[src/rtl/multicycle_control_unit.sv]
// Multi-cycle ARM-subset control unit: Moore FSM, CondEx, NZCV register.
// Define MCU_BL_EN to add the LINK state for BL (write LR, then branch).
module multicycle_control_unit #(
    parameter int         ALUCTRL_W   = 3,
    parameter logic [3:0] FLAGS_RESET = 4'b0000
) (
    input  logic                 clk,
    input  logic                 reset,
    input  logic [1:0]           i_op,
    input  logic [5:0]           i_funct,
    input  logic [3:0]           i_cond,
    input  logic [3:0]           i_ALUFlags,
    input  logic                 i_MemReady,
    output logic                 o_PCWrite,
    output logic                 o_AdrSrc,
    output logic                 o_IRWrite,
    output logic                 o_MemWrite,
    output logic                 o_RegWrite,
    output logic                 o_LinkWrite,
    output logic [1:0]           o_ResultSrc,
    output logic                 o_ALUSrcA,
    output logic [1:0]           o_ALUSrcB,
    output logic [ALUCTRL_W-1:0] o_ALUControl,
    output logic [1:0]           o_ImmSrc,
    output logic [1:0]           o_RegSrc,
    output logic                 o_Undef,
    output logic [3:0]           o_flags
);

`ifdef MCU_BL_EN
    localparam logic BL_EN = 1'b1;
`else
    localparam logic BL_EN = 1'b0;
`endif

    typedef enum logic [3:0] {
        S_FETCH, S_DECODE, S_MEMADR, S_MEMRD, S_MEMWB, S_MEMWR,
        S_EXECR, S_EXECI, S_ALUWB, S_BRANCH, S_LINK
    } state_t;

    state_t     r_state, w_next;
    logic [3:0] r_flags;
    logic [3:0] w_cmd;
    logic       w_cond_ex, w_dp_ok, w_is_cmp, w_nz_only, w_flag_wr;
    logic [2:0] w_dp_ctl, w_ctl;
    logic       w_pcw, w_irw, w_mw, w_rw, w_lw, w_undef;

    assign w_cmd = i_funct[4:1];

    // ARM condition evaluation against the stored {C,V,N,Z}
    always_comb begin
        w_cond_ex = 1'b1;
        case (i_cond)
            4'h0: w_cond_ex = r_flags[0];
            4'h1: w_cond_ex = ~r_flags[0];
            4'h2: w_cond_ex = r_flags[3];
            4'h3: w_cond_ex = ~r_flags[3];
            4'h4: w_cond_ex = r_flags[1];
            4'h5: w_cond_ex = ~r_flags[1];
            4'h6: w_cond_ex = r_flags[2];
            4'h7: w_cond_ex = ~r_flags[2];
            4'h8: w_cond_ex = r_flags[3] & ~r_flags[0];
            4'h9: w_cond_ex = ~r_flags[3] | r_flags[0];
            4'hA: w_cond_ex = r_flags[1] == r_flags[2];
            4'hB: w_cond_ex = r_flags[1] != r_flags[2];
            4'hC: w_cond_ex = ~r_flags[0] & (r_flags[1] == r_flags[2]);
            4'hD: w_cond_ex = r_flags[0] | (r_flags[1] != r_flags[2]);
            default: w_cond_ex = 1'b1;
        endcase
    end

    // Data-processing command decode into ALU op and flag class
    always_comb begin
        w_dp_ok   = 1'b1;
        w_is_cmp  = 1'b0;
        w_nz_only = 1'b0;
        w_dp_ctl  = 3'b000;
        case (w_cmd)
            4'b0100: w_dp_ctl = 3'b000;
            4'b0010: w_dp_ctl = 3'b001;
            4'b1010: begin
                w_dp_ctl = 3'b001;
                w_is_cmp = 1'b1;
            end
            4'b0000: begin
                w_dp_ctl  = 3'b100;
                w_nz_only = 1'b1;
            end
            4'b1100: begin
                w_dp_ctl  = 3'b101;
                w_nz_only = 1'b1;
            end
            4'b1101: begin
                w_dp_ctl  = 3'b010;
                w_nz_only = 1'b1;
            end
            default: w_dp_ok = 1'b0;
        endcase
    end

    // Next-state and Moore outputs, defaults first
    always_comb begin
        w_next      = r_state;
        w_pcw       = 1'b0;
        w_irw       = 1'b0;
        w_mw        = 1'b0;
        w_rw        = 1'b0;
        w_lw        = 1'b0;
        w_undef     = 1'b0;
        o_AdrSrc    = 1'b0;
        o_ResultSrc = 2'b00;
        o_ALUSrcA   = 1'b0;
        o_ALUSrcB   = 2'b00;
        w_ctl       = 3'b000;
        case (r_state)
            S_FETCH: begin
                o_ALUSrcA   = 1'b1;
                o_ALUSrcB   = 2'b10;
                o_ResultSrc = 2'b10;
                w_irw       = i_MemReady;
                w_pcw       = i_MemReady;
                if (i_MemReady) w_next = S_DECODE;
            end
            S_DECODE: begin
                o_ALUSrcA = 1'b1;
                o_ALUSrcB = 2'b10;
                w_next    = S_FETCH;
                case (i_op)
                    2'b00: begin
                        if (w_dp_ok)
                            w_next = i_funct[5] ? S_EXECI : S_EXECR;
                        else
                            w_undef = 1'b1;
                    end
                    2'b01: begin
                        if (~i_funct[5] & i_funct[4] & ~i_funct[2] & ~i_funct[1])
                            w_next = S_MEMADR;
                        else
                            w_undef = 1'b1;
                    end
                    2'b10: w_next = (BL_EN & i_funct[4]) ? S_LINK : S_BRANCH;
                    default: w_undef = 1'b1;
                endcase
            end
            S_MEMADR: begin
                o_ALUSrcB = 2'b01;
                w_ctl     = i_funct[3] ? 3'b000 : 3'b001;
                w_next    = i_funct[0] ? S_MEMRD : S_MEMWR;
            end
            S_MEMRD: begin
                o_AdrSrc = 1'b1;
                if (i_MemReady) w_next = S_MEMWB;
            end
            S_MEMWB: begin
                o_ResultSrc = 2'b01;
                w_rw        = w_cond_ex;
                w_next      = S_FETCH;
            end
            S_MEMWR: begin
                o_AdrSrc = 1'b1;
                w_mw     = w_cond_ex;
                if (i_MemReady) w_next = S_FETCH;
            end
            S_EXECR, S_EXECI: begin
                o_ALUSrcB = (r_state == S_EXECI) ? 2'b01 : 2'b00;
                w_ctl     = w_dp_ctl;
                w_next    = w_is_cmp ? S_FETCH : S_ALUWB;
            end
            S_ALUWB: begin
                w_rw   = w_cond_ex;
                w_next = S_FETCH;
            end
            S_BRANCH: begin
                o_ALUSrcA   = 1'b1;
                o_ALUSrcB   = 2'b01;
                o_ResultSrc = 2'b10;
                w_pcw       = w_cond_ex;
                w_next      = S_FETCH;
            end
            S_LINK: begin
                o_ALUSrcA   = 1'b1;
                o_ALUSrcB   = 2'b11;
                o_ResultSrc = 2'b10;
                w_rw        = w_cond_ex;
                w_lw        = 1'b1;
                w_next      = S_BRANCH;
            end
            default: w_next = S_FETCH;
        endcase
    end

    assign w_flag_wr = (r_state == S_EXECR || r_state == S_EXECI) &
                       w_cond_ex & (i_funct[0] | w_is_cmp);

    // State register; reset returns to FETCH
    always_ff @(posedge clk) begin
        if (reset) r_state <= S_FETCH;
        else       r_state <= w_next;
    end

    // NZCV register; logic ops leave C and V untouched
    always_ff @(posedge clk) begin
        if (reset)
            r_flags <= FLAGS_RESET;
        else if (w_flag_wr) begin
            if (w_nz_only) r_flags[1:0] <= i_ALUFlags[1:0];
            else           r_flags      <= i_ALUFlags;
        end
    end

    // Strobes are forced low during reset so no partial write escapes
    assign o_PCWrite    = w_pcw & ~reset;
    assign o_IRWrite    = w_irw & ~reset;
    assign o_MemWrite   = w_mw & ~reset;
    assign o_RegWrite   = w_rw & ~reset;
    assign o_LinkWrite  = BL_EN & w_lw & ~reset;
    assign o_Undef      = w_undef & ~reset;
    assign o_ALUControl = ALUCTRL_W'(w_ctl);
    assign o_ImmSrc     = i_op;
    assign o_RegSrc     = {(i_op == 2'b01) & ~i_funct[0], i_op == 2'b10};
    assign o_flags      = r_flags;

endmodule

[config.mk]
export PLATFORM = ihp-sg13g2
export DESIGN_NAME = multicycle_control_unit
export DESIGN_NICKNAME = d
export VERILOG_FILES = /design/src/rtl/multicycle_control_unit.sv
export SDC_FILE = /design/constraint.sdc
export NUM_CORES = 1
export LEC_CHECK = 0
export ABC_CLOCK_PERIOD_IN_PS = 2600
export BUFFER_PORTS_ARGS = -buffer_cell sg13g2_buf_4
export CAP_MARGIN = 20
export CORE_AREA = 25 25 88 91
export CTS_BUF_LIST = sg13g2_buf_2
export CTS_CLUSTER_DIAMETER = 50
export DETAILED_ROUTE_END_ITERATION = 7
export DIE_AREA = 0 0 113 116
export GPL_ROUTABILITY_DRIVEN = 0
export PLACE_DENSITY_LB_ADDON = 0.05
export SLEW_MARGIN = 20
export SYNTH_ARGS = -nofsm -noshare
export SYNTH_HDL_FRONTEND = slang
export SYNTH_SLANG_ARGS = --single-unit
export TNS_END_PERCENT = 50
[constraint.sdc]
create_clock -name clk -period 2.6 [get_ports clk]
set_clock_uncertainty 0.15 [all_clocks]
set_input_delay 0.52 -clock clk [delete_from_list [all_inputs] [get_ports clk]]
set_output_delay 0.52 -clock clk [all_outputs]
set_load 0.01 [all_outputs]
## After elaboration in Yosys (flattened, before gate mapping)

Index checks and enable logic that the tools add are counted.

| cells by class | value |
|---|---|
| $lt $le $gt $ge | 0 |
| shifts and indexed selects | 0 |
| reductions and logical operators | 17 |
| $mul | 0 |
| equality and inequality tests | 35 |
| add/sub/neg operators | 0 |
| div/mod/pow operators | 0 |
| bitwise operators | 26 |
| multiplexer cells | 30 |

Operators by type and width:

| operator | count |
|---|---|
| 4-bit == test, second input constant | 12 |
| 4-bit by 3-bit == test with 1-bit output, second input constant | 9 |
| 4-bit one-hot mux with 7 select lines | 1 |
| 4-bit by 2-bit == test with 1-bit output, second input constant | 5 |
| 4-bit two-way mux | 4 |
| 1-bit two-way mux | 14 |
| 1-bit one-hot mux with 14 select lines | 1 |
| 1-bit AND | 13 |
| 4-bit zero test | 3 |
| 3-bit one-hot mux with 4 select lines | 1 |
| 4-bit one-hot mux with 3 select lines | 1 |
| 1-bit NOT | 10 |
| 2-bit OR reduction | 5 |
| 3-bit OR reduction | 3 |
| 4-bit by 1-bit == test with 1-bit output, second input constant | 2 |
| 2-bit one-hot mux with 4 select lines | 1 |
| 3-bit two-way mux | 2 |
| 2-bit != test, second input constant | 3 |
| 3-bit one-hot mux with 2 select lines | 1 |
| 6-bit OR reduction | 1 |
| 2-bit one-hot mux with 2 select lines | 1 |
| 4-bit OR reduction | 1 |
| 1-bit OR | 3 |
| 1-bit one-hot mux with 3 select lines | 1 |
| other kinds (10) | 10 |

| storage, ports and cells | value |
|---|---|
| bits of input ports | 19 |
| ROM bits | 0 |
| bits in writable memories | 0 |
| memories | 0 |
| logic and storage cells | 111 |
| bits in latches | 0 |
| register bits | 8 |
| output and inout bits | 23 |

## Depth between registers and ports, before layout

Gate-level depths: netlist of run 1.

| depth | value |
|---|---|
| depth in word-level cells | 8 |
| mapped depth | 7 |
| mapped depth without buffers | 6 |

## Worst setup path after synthesis of run 1

OpenSTA, ideal clock, no wires.

| timing path | value |
|---|---|
| kind | input -> output |
| from | input port i_cond[1] |
| to | output port o_PCWrite |
| stages on the path | 6 |
| arrival | 1.236 ns |
| data required time | 1.930 ns |
| path slack | 0.694 ns |
| path through | mux2_2 -> xor2_1 -> a22oi_1 -> and4_2 -> nor4_1 -> or2_1 |

| on the way | value |
|---|---|
| longest elaborated chain between the ends | 4 |
| elaborated cells on any way between the ends | 17 |
| those cells by class | 13 x eq/ne; 2 x mux; 1 x bitwise; 1 x reduce/logical |

Ends and longest elaborated chain:

| what | line | source |
|---|---|---|
| from (decl) | 11 | `input logic [3:0] i_cond,` |
| 4-bit == test, or another cell as far along | 53 | `case (i_cond)` |
| 1-bit one-hot mux with 14 select lines (*) | 53 |  |
| 1-bit one-hot mux with 2 select lines (*) | 115 | `case (r_state)` |
| 1-bit AND (*) | 212 | `assign o_PCWrite = w_pcw & ~reset;` |
| to (decl) | 14 | `output logic o_PCWrite,` |

Mark *: on every way between the ends. The rest lies on a longest branch, timed or not.

## Worst setup path in the final report of run 1

Ends and elaborated chain as after synthesis.

==> results of run 1 <==
## logic make-up (layout without fill, tap and decap cells)
kind of cell,after synthesis,in the layout
AOI/OAI and AO/OA,21,21
xor gates and xnor gates,6,6
buffers and inverters,18,58
DFF,8,8
muxes,9,9
other,2,9
and+or+nand+nor,76,76
## final cells by class
class	instances	area, µm²
fill	241	1673
inverter	7	38.10
sequential	8	391.9
clock buffer	3	27.22
timing repair buffer	48	638.7
tie	9	65.32
multi-input combinational	112	1176
## cell usage after synthesis (all sizes together) (2+ instances only)
library cell and instances:
xnor2 2, a21o 3, nand2b 6, nor4 7
nand3b 3, dfrbpq 8, inv 7, nor2b 12
or2 4, a22oi 4, and2 5, nor3 14
buf 11, o21ai 8, a21oi 5, nand4 3
nand2 8, mux2 9, xor2 4, nand3 2
nor2 11
## tightest hold or removal path, cell delays in order (launching register included)
cell and delay, ns:
sg13g2_dfrbpq_1 0.22, sg13g2_nor2b_1 0.09, sg13g2_mux2_1 0.10
## power by group through the flow
| stage | sequential, W | clock [W] | combinational (W) |
|---|---|---|---|
| floorplan | 0.000174 | 0 | 0.0000612 |
| global placement | 0.000175 | 0 | 0.0000984 |
| detailed placement | 0.000175 | 0 | 0.0000997 |
| CTS | 0.000173 | 0.0000495 | 0.000100 |
| global route | 0.000173 | 0.0000547 | 0.000111 |
| finish | 0.000173 | 0.0000477 | 0.0000998 |
## through the flow
stage	instance area [µm²]	power, W	setup WS [ns]	instances	hold slack, ns
2_1_floorplan	1840	0.0002349	0.6944	147	0.2577
3_3_place_gp	2310	0.0002738	0.5061	184	0.2875
3_5_place_dp	2310	0.0002751	0.4828	184	0.2847
4_1_cts	2337	0.0003228	0.4767	187	0.2991
5_1_grt	2337	0.0003385	0.4248	187	0.3159
6_report	2337	0.0003208	0.4754	187	0.2911
## sequential cells by signal (all words and copies together), names as in the netlist
signal,count
o_flags,4
r_state,4
## how the worst min path moves through the flow
stage	end	slack (ns)	from	cells past startpoint
2_1_floorplan	o_flags[3]	0.26	o_flags[3]	2
3_3_place_gp	o_flags[3]	0.29	o_flags[3]	2
3_5_place_dp	o_flags[3]	0.28	o_flags[3]	2
4_1_cts	o_flags[3]	0.30	o_flags[3]	2
5_1_grt	o_flags[1]	0.32	o_flags[1]	2
6_report	o_flags[3]	0.29	o_flags[3]	2
## per-layer routing
layer   share of wire [%]  global-route usage [%]  vias to the layer above
Metal5                  0                       0                        -
Metal4                1.4                 0.07032                        0
Metal3                 47                   7.979                       14
Metal2                 52                   11.53                      484
Metal1                  -                       -                      576
==> metrics.log, run 1 <==
INFO  metric metal4RoutedLength = 64 µm
INFO  metric metal2_length = around 2300 µm
INFO  metric io_pins = between 40 and 50
INFO  metric reg2reg_slack = roughly 1.1 ns
INFO  metric critical-path-max-stage-delay = between 0.2 and 0.25 ns
INFO  metric tritoncts = done
INFO  metric synth_area_leaders = sg13g2_dfrbpq_1, sg13g2_mux2_1, sg13g2_buf_8
INFO  metric post_drt_via_cell_ratio = ~5.7
INFO  metric fp.dieW = about 110 µm
INFO  metric post_route_cells_drive_above_1_share = 26.20%
INFO  metric critPathMostFrequentCell = sg13g2_buf_4
INFO  metric critPathBufInv = 2
INFO  metric unrepaired_setup_endpoints_after_global_routing = false
INFO  metric drc = 0
INFO  metric core_area = 4010 µm²
INFO  metric average_detailed_routed_wire_length_per_instance = 23.78 µm
INFO  metric path_max_fanout = 5
INFO  metric clock_period_minus_worst_slack = 2.125 ns
INFO  metric power.switching_fraction = 24.04%
INFO  metric power_per_cell_area = 137.3 nW/µm²
INFO  metric grt_max_degree = 9
INFO  metric first_global_vias = approximately 1.1k
INFO  metric grt_overflow = 0
INFO  metric synth_compound_area_share = between 10% and 20%
INFO  metric worst_pin_slew = 0.2993 ns
INFO  metric grt_antenna_before_repair = 0
INFO  metric crit_path_start = i_cond[1]
INFO  metric metal3_length = 2069 µm
INFO  metric post_route_setup_tns = 0 ns
INFO  metric cp.depth = 8
INFO  metric drt_iter0_drc = 54
INFO  metric clk_root_buffer_cell = sg13g2_buf_2
INFO  metric synth_sequential_area_ratio = between 20% and 30%
INFO  metric final_hold_viol_count = 0
INFO  metric cts_resized = 0
INFO  metric die_y = approximately 120 µm
INFO  metric ctsHoldBuffers = 0
INFO  metric share_clk_of_total_power = 14.9%
INFO  metric finish.utilization = 58.28%
INFO  metric tritoncts.num_buffers = 3
INFO  metric synth-xor-area-share = 4.869%
INFO  metric max-vdd-ir-drop = roughly 1.6 mV
INFO  metric max_freq = 470.7 MHz
INFO  metric synth.largest_area_cell = sg13g2_dfrbpq_1
INFO  metric critical_path.startpoint_type = primary input
INFO  metric ff_latch_count_synth = 8
INFO  metric pwr-share-comb = a little under a third
INFO  metric final_common_cell = sg13g2_buf_4
INFO  metric clk_latency = 0.15 ns
INFO  metric max-cap-violations = 0
INFO  metric critPathKind = primary input to output pin
INFO  metric grt.total_usage = 4.814%
INFO  metric clock_tree.htree_level_count = 1
INFO  metric yosys_warnings = 1
INFO  metric sequential_fraction_of_design_power = 54.0%
INFO  metric cellLeakagePower = 117.6 nW
INFO  metric critical_path_arrival = between 1 and 1.5 ns
INFO  metric cts.repair_timing.setup_buffer_count = 0
INFO  metric drt_first_pass_iters = 4
INFO  metric finalNetCount = ~210
INFO  metric antenna_left = 0
INFO  metric synth_comb_area_leader = simple AND/OR/NAND/NOR gates
INFO  metric design.die.area = 13110 µm²
INFO  metric path_clk_slew = ~0.04 ns
INFO  metric cts.sinks = 8
INFO  metric endpoint = o_PCWrite
INFO  metric hpwlAfterDp = 3815 µm
INFO  metric final-max-slew-violation-count = 0
INFO  metric critical_path.slowest_cell = sg13g2_and4_2
INFO  metric rr_startpoint = r_state[1]
INFO  metric route.vias.total = 1074
INFO  metric insertedDiodeCount = 0
INFO  metric worstHoldPathType = flip-flop to flip-flop
INFO  metric path_delay_family = simple AND/OR/NAND/NOR gates
INFO  metric synth_largest_type_area_fraction = between 20% and 30%
INFO  metric placementRows = 17
INFO  metric endpoint_type_of_the_worst_setup_path = output pin
INFO  metric area_delta_synth_final = 30.63%
INFO  metric portion_of_netlist_area_occupied_by_mux_cells = around a tenth
INFO  metric total_switching_power = 0.00007711 W
INFO  metric data_required_time_of_the_critical_path = 1.93 ns
INFO  metric post-route-period-util = roughly 80%
INFO  metric initial_core_utilization = 44.62%
INFO  metric global_route_wire_length_before_repair = 7077 µm
INFO  metric syn-instance-count = 140
INFO  metric synth_ff_type = sg13g2_dfrbpq_1
INFO  metric regToRegEndpoint = r_state[2]
INFO  metric status = finished clean
INFO  metric internal_power_of_the_cells = ~0.00024 W
INFO  metric report.final.setup_viol = 0
INFO  metric clock_path_buffers = 2
INFO  metric finalWirelength = 4447 µm
INFO  metric r2r_cells = 8
INFO  metric crit_chain = buf_4, mux2_2, xor2_1, a22oi_1, and4_2, nor4_1, or2_1, buf_4
INFO  metric port-buffer-count = 40
INFO  metric synthesis.area_per_instance = between 10 and 15 µm²
INFO  metric drv_fanout = 0
INFO  metric post_synth_and_or_nand_nor_area_fraction = roughly two fifths
INFO  metric post_synth_num_cell_types = 30
INFO  metric timing.max_slew.rel_slack = 88.06%
INFO  metric mappedNetlistArea = 1789 µm²
INFO  metric tap-cell-count = 0
INFO  metric most-common-layout-cells = sg13g2_buf_4, sg13g2_nor3_1, sg13g2_nor2b_1
(Power assumes the default switching activity.)
==> run 2: changes to the inputs <==
--- a/config.mk
+++ b/config.mk
@@ -5,7 +5,7 @@
 export SDC_FILE = /design/constraint.sdc
 export NUM_CORES = 1
 export LEC_CHECK = 0
-export ABC_CLOCK_PERIOD_IN_PS = 2600
+export ABC_CLOCK_PERIOD_IN_PS = 2070
 export BUFFER_PORTS_ARGS = -buffer_cell sg13g2_buf_4
 export CAP_MARGIN = 20
 export CORE_AREA = 25 25 88 91
==> constraint.sdc (replaced) <==
create_clock -name clk -period 2.07 [get_ports clk]
set_clock_uncertainty 0.15 [all_clocks]
set_input_delay 0.414 -clock clk [delete_from_list [all_inputs] [get_ports clk]]
set_output_delay 0.414 -clock clk [all_outputs]
set_load 0.01 [all_outputs]
==> run 2 against run 1 <==
Against the previous run: flip-flop and latch count unchanged; hold slack worse by 0.044 ns; critical endpoint unchanged; clock power up 37%; highest routed layer unchanged; worst setup slack worse by 0.30 ns; global-route usage down 0.12 points; critical path depth unchanged; critical path type unchanged; first-iteration DRC count up 59%; clock-buffer cell count unchanged; final cell count unchanged; sequential power up 25%; core utilization about the same; register-to-register slack worse by 0.57 ns.
==> metrics.log, run 2 (same netlist as run 1, synthesis figures left out) <==
INFO  metric status = finished clean (unchanged)
INFO  metric metal2_length = 2255 µm (was 2313 µm)
INFO  metric max_freq = 527.9 MHz
INFO  metric antenna_left = 0 (unchanged)
INFO  metric instances_no_fill = 187 (unchanged)
INFO  metric power.switching_fraction = 24.95% (was 24.04%)
INFO  metric initial_core_utilization = 44.62% (unchanged)
INFO  metric sequential_fraction_of_design_power = 53.3% (was 54.0%)
INFO  metric post-route-period-util = 91.52%
INFO  metric post_route_setup_tns = 0 ns (unchanged)
INFO  metric critical_path.startpoint_type = primary input (unchanged)
INFO  metric postLayoutCellArea = 2339 µm² (was 2337 µm²)
INFO  metric die_y = 116 µm (unchanged)
INFO  metric power_per_cell_area = 174.3 nW/µm² (was 137.3 nW/µm²)
INFO  metric post_dp_cell_area = 2312 µm² (was 2310 µm²)
INFO  metric drt_first_pass_iters = 4 (unchanged)
INFO  metric final_common_cell = sg13g2_buf_4 (unchanged)
INFO  metric finalWirelength = 4441 µm (was 4447 µm)
INFO  metric routed.top_layer = Metal4 (unchanged)
INFO  metric timing.max_slew.rel_slack = 88.22% (was 88.06%)
INFO  metric cts.repair_timing.setup_buffer_count = 0 (unchanged)
INFO  metric clock_period_minus_worst_slack = between 1.5 and 2 ns
INFO  metric final-max-slew-violation-count = 0 (unchanged)
INFO  metric finish.utilization = 58.33% (was 58.28%)
INFO  metric pwr-share-comb = 30.7% (was 31.1%)
INFO  metric io_pins = 42 (unchanged)
INFO  metric data_required_time_of_the_critical_path = 1.51 ns (was 1.93 ns)
INFO  metric cts_resized = 0 (unchanged)
INFO  metric core_area = 4010 µm² (unchanged)
INFO  metric fp.dieW = 113 µm (unchanged)
INFO  metric design.die.area = 13110 µm² (unchanged)
INFO  metric first_global_vias = 1063 (was 1147)
INFO  metric worstHoldPathType = primary input to flip-flop (was flip-flop to flip-flop)
INFO  metric tritoncts.num_buffers = 3 (unchanged)
INFO  metric cts.sinks = 8 (unchanged)
INFO  metric worst_pin_slew = 0.2953 ns (was 0.2993 ns)
INFO  metric report.final.setup_viol = 0 (unchanged)
INFO  metric clock_path_buffers = 2 (unchanged)
INFO  metric drc = 0 (unchanged)
INFO  metric most-common-layout-cells = sg13g2_buf_4, sg13g2_nor3_1, sg13g2_nor2b_1 (unchanged)
INFO  metric post_drt_via_cell_ratio = 5.765 (was 5.743)
INFO  metric max-cap-violations = 0 (unchanged)
INFO  metric grt_antenna_before_repair = 0 (unchanged)
INFO  metric drv_fanout = 0 (unchanged)
INFO  metric grt_overflow = 0 (unchanged)
INFO  metric unrepaired_setup_endpoints_after_global_routing = false (unchanged)
INFO  metric endpoint_type_of_the_worst_setup_path = output pin (unchanged)
INFO  metric finalNetCount = 208 (unchanged)
INFO  metric detailedPlace.worstSlack = 0.1744 ns (was 0.4828 ns)
INFO  metric ctsHoldBuffers = 0 (unchanged)
INFO  metric final_hold_viol_count = 0 (unchanged)
INFO  metric clk_root_buffer_cell = sg13g2_buf_2 (unchanged)
INFO  metric grt.total_usage = 4.697% (was 4.814%)
INFO  metric average_detailed_routed_wire_length_per_instance = 23.75 µm (was 23.78 µm)
INFO  metric area_delta_synth_final = 30.73% (was 30.63%)
INFO  metric hpwlAfterDp = 3793 µm (was 3815 µm)
INFO  metric drt_iter0_drc = 86 (was 54)
INFO  metric grt_max_degree = 9 (unchanged)
INFO  metric share_clk_of_total_power = 16.0% (was 14.9%)
INFO  metric path_clk_slew = 0.06 ns (was 0.04 ns)
INFO  metric critical_path_arrival = 1.33 ns (was 1.45 ns)
INFO  metric port-buffer-count = 40 (unchanged)
INFO  metric post_route_cells_drive_above_1_share = 26.74% (was 26.20%)
INFO  metric placed_cell_count = 184 (unchanged)
INFO  metric placementRows = 17 (unchanged)
INFO  metric tritoncts = done (unchanged)
INFO  metric metal3_length = 2076 µm (was 2069 µm)
INFO  metric cellLeakagePower = 117.2 nW (was 117.6 nW)
INFO  metric max-vdd-ir-drop = 0.7968 mV (was 1.608 mV)
INFO  metric global_route_wire_length_before_repair = 6804 µm (was 7077 µm)
INFO  metric metal4RoutedLength = 109 µm (was 64 µm)
INFO  metric finalWorstSetupSlack = 0.1756 ns (was 0.4754 ns)
INFO  metric route.vias.total = 1078 (was 1074)
INFO  metric clk_latency = 0.16 ns (was 0.15 ns)
INFO  metric critPathKind = primary input to output pin (unchanged)
INFO  metric total_switching_power = 0.0001017 W (was 0.00007711 W)
INFO  metric insertedDiodeCount = 0 (unchanged)
INFO  metric path_max_fanout = 5 (unchanged)
INFO  metric internal_power_of_the_cells = 0.0003058 W (was 0.0002435 W)
INFO  metric tap-cell-count = 0 (unchanged)
INFO  metric clock_tree.htree_level_count = 1 (unchanged)
[run 2: cell types whose count changed in the layout (fill, tap and decap cells not counted)]
cell	change
sg13g2_buf_2	+1
sg13g2_buf_1	-1
[run 2: power groups by stage]
stage,logic [W],clock network (W),registers [W]
floorplan,0.0000769,0,0.000218
global placement,0.000124,0,0.000220
detailed placement,0.000125,0,0.000221
CTS,0.000125,0.0000664,0.000217
global route,0.000138,0.0000754,0.000217
finish,0.000125,0.0000653,0.000217
[run 2: final cells by class]
| cell class | instances | area [µm²] |
|---|---|---|
| clock buffers | 3 | 27.22 |
| fillers | 239 | 1671 |
| inverters | 7 | 38.10 |
| multi-input cells | 112 | 1176 |
| flip-flops and latches | 8 | 391.9 |
| tie cells | 9 | 65.32 |
| repair buffers | 48 | 640.5 |
[run 2: path summary, 6_finish.rpt]
kind / startpoint / end / slack [ns] / cells after the start
setup / recovery: i_cond[1] / o_PCWrite / 0.18 / 8
hold / removal: reset / r_state[1] / 0.25 / 2
setup reg to reg: r_state[1] / r_state[0] / 0.52 / 7
hold reg to reg: o_flags[2] / o_flags[2] / 0.30 / 2
[run 2: stage by stage]
stage	hold slack [ns]	total power [W]
2_1_floorplan	0.2577	0.0002950
3_3_place_gp	0.2874	0.0003443
3_5_place_dp	0.2863	0.0003456
4_1_cts	0.2466	0.0004090
5_1_grt	0.2371	0.0004302
6_report	0.2472	0.0004076
[run 2: routing by layer]
metal / global-route usage [%] / vias up
Metal5: 0 / -
Metal4: 0 / 0
Metal3: 7.699 / 24
Metal2: 11.43 / 480
Metal1: - / 574
[run 2: worst max-delay path: stages]
cell            delay (ns)
sg13g2_buf_4          0.08
sg13g2_mux2_2         0.18
sg13g2_xor2_1         0.10
sg13g2_a22oi_1        0.09
sg13g2_and4_2         0.23
sg13g2_nor4_1         0.06
sg13g2_or2_1          0.11
sg13g2_buf_4          0.08
==> run 3: changes to the inputs <==
--- a/config.mk
+++ b/config.mk
@@ -5,6 +5,7 @@
 export SDC_FILE = /design/constraint.sdc
 export NUM_CORES = 1
 export LEC_CHECK = 0
+export ABC_AREA = 1
 export ABC_CLOCK_PERIOD_IN_PS = 2070
 export BUFFER_PORTS_ARGS = -buffer_cell sg13g2_buf_4
 export CAP_MARGIN = 20
==> run 3 against run 2 <==
Against the previous run: global-route usage shrank 0.30 points; fmax grew 2.8%; total power grew 8.6%; largest cell class unchanged; highest routed layer unchanged.
==> metrics.log, run 3 <==
INFO  metric max_freq = 542.6 MHz (was 527.9 MHz)
INFO  metric fp.dieW = 113 µm (unchanged)
INFO  metric path_delay_family = simple AND/OR/NAND/NOR gates (unchanged)
INFO  metric critical_path_arrival = 1.28 ns (was 1.33 ns)
INFO  metric post_route_cells_drive_above_1_share = 33.33% (was 26.74%)
INFO  metric antenna_left = 0 (unchanged)
INFO  metric average_detailed_routed_wire_length_per_instance = 20.48 µm (was 23.75 µm)
INFO  metric route.vias.total = 1051 (was 1078)
INFO  metric instances_no_fill = 201 (was 187)
INFO  metric fillerInstances = 250 (was 239)
INFO  metric placementRows = 17 (unchanged)
INFO  metric mappedNetlistArea = 1624 µm² (was 1789 µm²)
INFO  metric final_common_cell = sg13g2_buf_4 (unchanged)
INFO  metric drv_fanout = 0 (unchanged)
INFO  metric grt.total_usage = 4.399% (was 4.697%)
INFO  metric finalWirelength = 4116 µm (was 4441 µm)
INFO  metric drt_first_pass_iters = 4 (unchanged)
INFO  metric worstHoldPathType = flip-flop to flip-flop (was primary input to flip-flop)
INFO  metric critical_path.startpoint_type = primary input (unchanged)
INFO  metric pwr-share-comb = 35.0% (was 30.7%)
INFO  metric tritoncts.num_buffers = 3 (unchanged)
INFO  metric clock_tree.htree_level_count = 1 (unchanged)
INFO  metric first_global_vias = 1105 (was 1063)
INFO  metric power_per_cell_area = 195.9 nW/µm² (was 174.3 nW/µm²)
INFO  metric max-cap-violations = 0 (unchanged)
INFO  metric placed_cell_count = 198 (was 184)
INFO  metric post_route_setup_tns = 0 ns (unchanged)
INFO  metric io_pins = 42 (unchanged)
INFO  metric path_clk_slew = 0.04 ns (was 0.06 ns)
INFO  metric tritoncts = done (unchanged)
INFO  metric clock_path_buffers = 2 (unchanged)
INFO  metric critPathBufInv = 3 (was 2)
INFO  metric grt_overflow = 0 (unchanged)
INFO  metric clk_root_buffer_cell = sg13g2_buf_2 (unchanged)
INFO  metric insertedDiodeCount = 0 (unchanged)
INFO  metric final-max-slew-violation-count = 0 (unchanged)
INFO  metric endpoint_type_of_the_worst_setup_path = output pin (unchanged)
INFO  metric ctsHoldBuffers = 0 (unchanged)
INFO  metric critPathMostFrequentCell = sg13g2_nand2_1 (was sg13g2_buf_4)
INFO  metric synth_cell_count_leaders = sg13g2_nand2_1, sg13g2_inv_1, sg13g2_nand3_1 (was sg13g2_nor2b_1, sg13g2_nor3_1, sg13g2_nor2_1)
INFO  metric syn-instance-count = 154 (was 140)
INFO  metric critical_path.slowest_cell = sg13g2_nor2b_1 (was sg13g2_and4_2)
INFO  metric total_switching_power = 0.0001196 W (was 0.0001017 W)
INFO  metric share_clk_of_total_power = 13.4% (was 16.0%)
INFO  metric global_route_wire_length_before_repair = 6552 µm (was 6804 µm)
INFO  metric crit_chain = buf_4, inv_2, nand2b_1, nand2_1, nand2_1, nand2_1, nor2b_1, nor2b_2, nand2_2, nand2_1, o21ai_1, buf_4 (was buf_4, mux2_2, xor2_1, a22oi_1, and4_2, nor4_1, or2_1, buf_4)
INFO  metric clk_latency = 0.15 ns (was 0.16 ns)
INFO  metric yosys_warnings = 1 (unchanged)
INFO  metric max-vdd-ir-drop = 2.378 mV (was 0.7968 mV)
INFO  metric area_delta_synth_final = 39.22% (was 30.73%)
INFO  metric synth_most_common_cell = sg13g2_nand2_1
INFO  metric initial_core_utilization = 40.50% (was 44.62%)
INFO  metric synth_area_leaders = sg13g2_dfrbpq_1, sg13g2_nand2_1, sg13g2_nand3_1 (was sg13g2_dfrbpq_1, sg13g2_mux2_1, sg13g2_buf_8)
INFO  metric data_required_time_of_the_critical_path = 1.51 ns (about the same)
INFO  metric design.die.area = 13110 µm² (unchanged)
INFO  metric synth_largest_type_area_fraction = 24.13% (was 21.91%)
INFO  metric grt_max_degree = 9 (unchanged)
INFO  metric post-route-period-util = 89.03% (was 91.52%)
INFO  metric post_drt_via_cell_ratio = 5.229 (was 5.765)
INFO  metric tap-cell-count = 0 (unchanged)
INFO  metric synth_ff_type = sg13g2_dfrbpq_1 (unchanged)
INFO  metric core_area = 4010 µm² (unchanged)
INFO  metric most-common-layout-cells = sg13g2_buf_4, sg13g2_nand2_1, sg13g2_inv_1 (was sg13g2_buf_4, sg13g2_nor3_1, sg13g2_nor2b_1)
INFO  metric cts_resized = 0 (unchanged)
INFO  metric cts.repair_timing.setup_buffer_count = 0 (unchanged)
INFO  metric clock_period_minus_worst_slack = 1.843 ns (was 1.894 ns)
INFO  metric internal_power_of_the_cells = 0.0003232 W (was 0.0003058 W)
INFO  metric worst_pin_slew = 0.2027 ns (was 0.2953 ns)
INFO  metric finalNetCount = 222 (was 208)
INFO  metric die_y = 116 µm (unchanged)
INFO  metric synth.largest_area_cell = sg13g2_dfrbpq_1 (unchanged)
INFO  metric final_hold_viol_count = 0 (unchanged)
INFO  metric ff_latch_count_synth = 8 (unchanged)
INFO  metric unrepaired_setup_endpoints_after_global_routing = false (unchanged)
INFO  metric timing.max_slew.rel_slack = 91.91% (was 88.22%)
INFO  metric report.final.setup_viol = 0 (unchanged)
INFO  metric hpwlAfterDp = 3727 µm (was 3793 µm)
INFO  metric cts.sinks = 8 (unchanged)
INFO  metric sequential_fraction_of_design_power = 51.6% (was 53.3%)
INFO  metric power.switching_fraction = 27.00% (was 24.95%)
INFO  metric cellLeakagePower = 121.6 nW (was 117.2 nW)
INFO  metric grt_antenna_before_repair = 0 (unchanged)
INFO  metric path_max_fanout = 6 (was 5)
INFO  metric synthesis.area_per_instance = 10.54 µm² (was 12.78 µm²)
INFO  metric critPathKind = primary input to output pin (unchanged)
INFO  metric drt_iter0_drc = 41 (was 86)
INFO  metric post_synth_num_cell_types = 27 (was 30)
INFO  metric status = finished clean (unchanged)
INFO  metric synth_sequential_area_ratio = 24.13% (was 21.91%)
INFO  metric critical-path-max-stage-delay = 0.12 ns (was 0.23 ns)
INFO  metric drc = 0 (unchanged)
INFO  metric port-buffer-count = 40 (unchanged)
run 3: cell count changes in the layout (fill, tap and decap cells not counted), moves of 5 or more:
cell and delta:
sg13g2_mux2_1 -7, sg13g2_nor4_1 -5, sg13g2_nand2b_1 -5, sg13g2_buf_1 -7, sg13g2_nand3_1 +15, sg13g2_nand2_1 +17, sg13g2_inv_2 +6, sg13g2_inv_1 +16
sg13g2_nand2_2 +8, sg13g2_nor2b_1 -9
run 3: path summary, 6_finish.rpt:
| kind | from | to | slack [ns] | depth (start not counted) |
|---|---|---|---|---|
| hold reg to reg | o_flags[1] | o_flags[1] | 0.23 | 2 |
| hold / removal | o_flags[1] | o_flags[1] | 0.23 | 2 |
| setup reg to reg | r_state[2] | r_state[0] | 0.79 | 7 |
| setup / recovery | i_cond[1] | o_PCWrite | 0.23 | 12 |
run 3: worst min-delay path, stage by stage, from the launching register on:
cell,delay [ns]
sg13g2_dfrbpq_1,0.23
sg13g2_nor2_1,0.08
sg13g2_nor3_1,0.04
run 3: cell type report:
class                           instances  area, µm²  share of cell area (%)
Multi-Input combinational cell        111       1016                   44.94
Timing Repair Buffer                   40      580.6                   25.68
Sequential cell                         8      391.9                   17.34
Inverter                               30      179.6                   7.945
Tie cell                                9      65.32                   2.889
Clock buffer                            3      27.22                   1.204
run 3: power groups by stage:
stage | Sequential, W | Clock (W) | Combinational (W)
2_1_floorplan | 0.000230 | 0 | 0.0000804
3_3_place_gp | 0.000231 | 0 | 0.000155
3_5_place_dp | 0.000231 | 0 | 0.000156
4_1_cts | 0.000228 | 0.0000601 | 0.000157
5_1_grt | 0.000229 | 0.0000655 | 0.000173
6_report | 0.000228 | 0.0000592 | 0.000155
run 3: cells by family (layout without fill, tap and decap cells):
| family | after synthesis | after routing | synth area share (%) |
|---|---|---|---|
| other cells | 2 | 9 | 0.8939 |
| simple gates | 95 | 95 | 52.52 |
| flops | 8 | 8 | 24.13 |
| compound gates | 16 | 16 | 10.05 |
| buf+inv | 33 | 73 | 12.40 |
run 3: routing by layer:
layer / vias to the layer above / wire (µm) / GRT usage (%)
Metal4: 0 / 64 / 0
Metal5: - / 0 / 0
Metal2: 454 / 2394 / 11.08
Metal1: 584 / - / -
Metal3: 13 / 1657 / 6.915
run 3: per-stage QoR:
| step | util [%] | cell area [µm²] | power [W] | setup WS [ns] | hold slack, ns |
|---|---|---|---|---|---|
| 6_report | 56.38 | 2261 | 0.0004429 | 0.2272 | 0.2282 |
| 2_1_floorplan | - | 1675 | 0.0003100 | 0.4950 | 0.1936 |
| 4_1_cts | 56.38 | 2261 | 0.0004450 | 0.2133 | 0.2315 |
| 3_5_place_dp | 55.70 | 2234 | 0.0003875 | 0.2151 | 0.2181 |
| 5_1_grt | 56.38 | 2261 | 0.0004671 | 0.1142 | 0.2669 |
| 3_3_place_gp | 55.70 | 2234 | 0.0003862 | 0.2488 | 0.2127 |
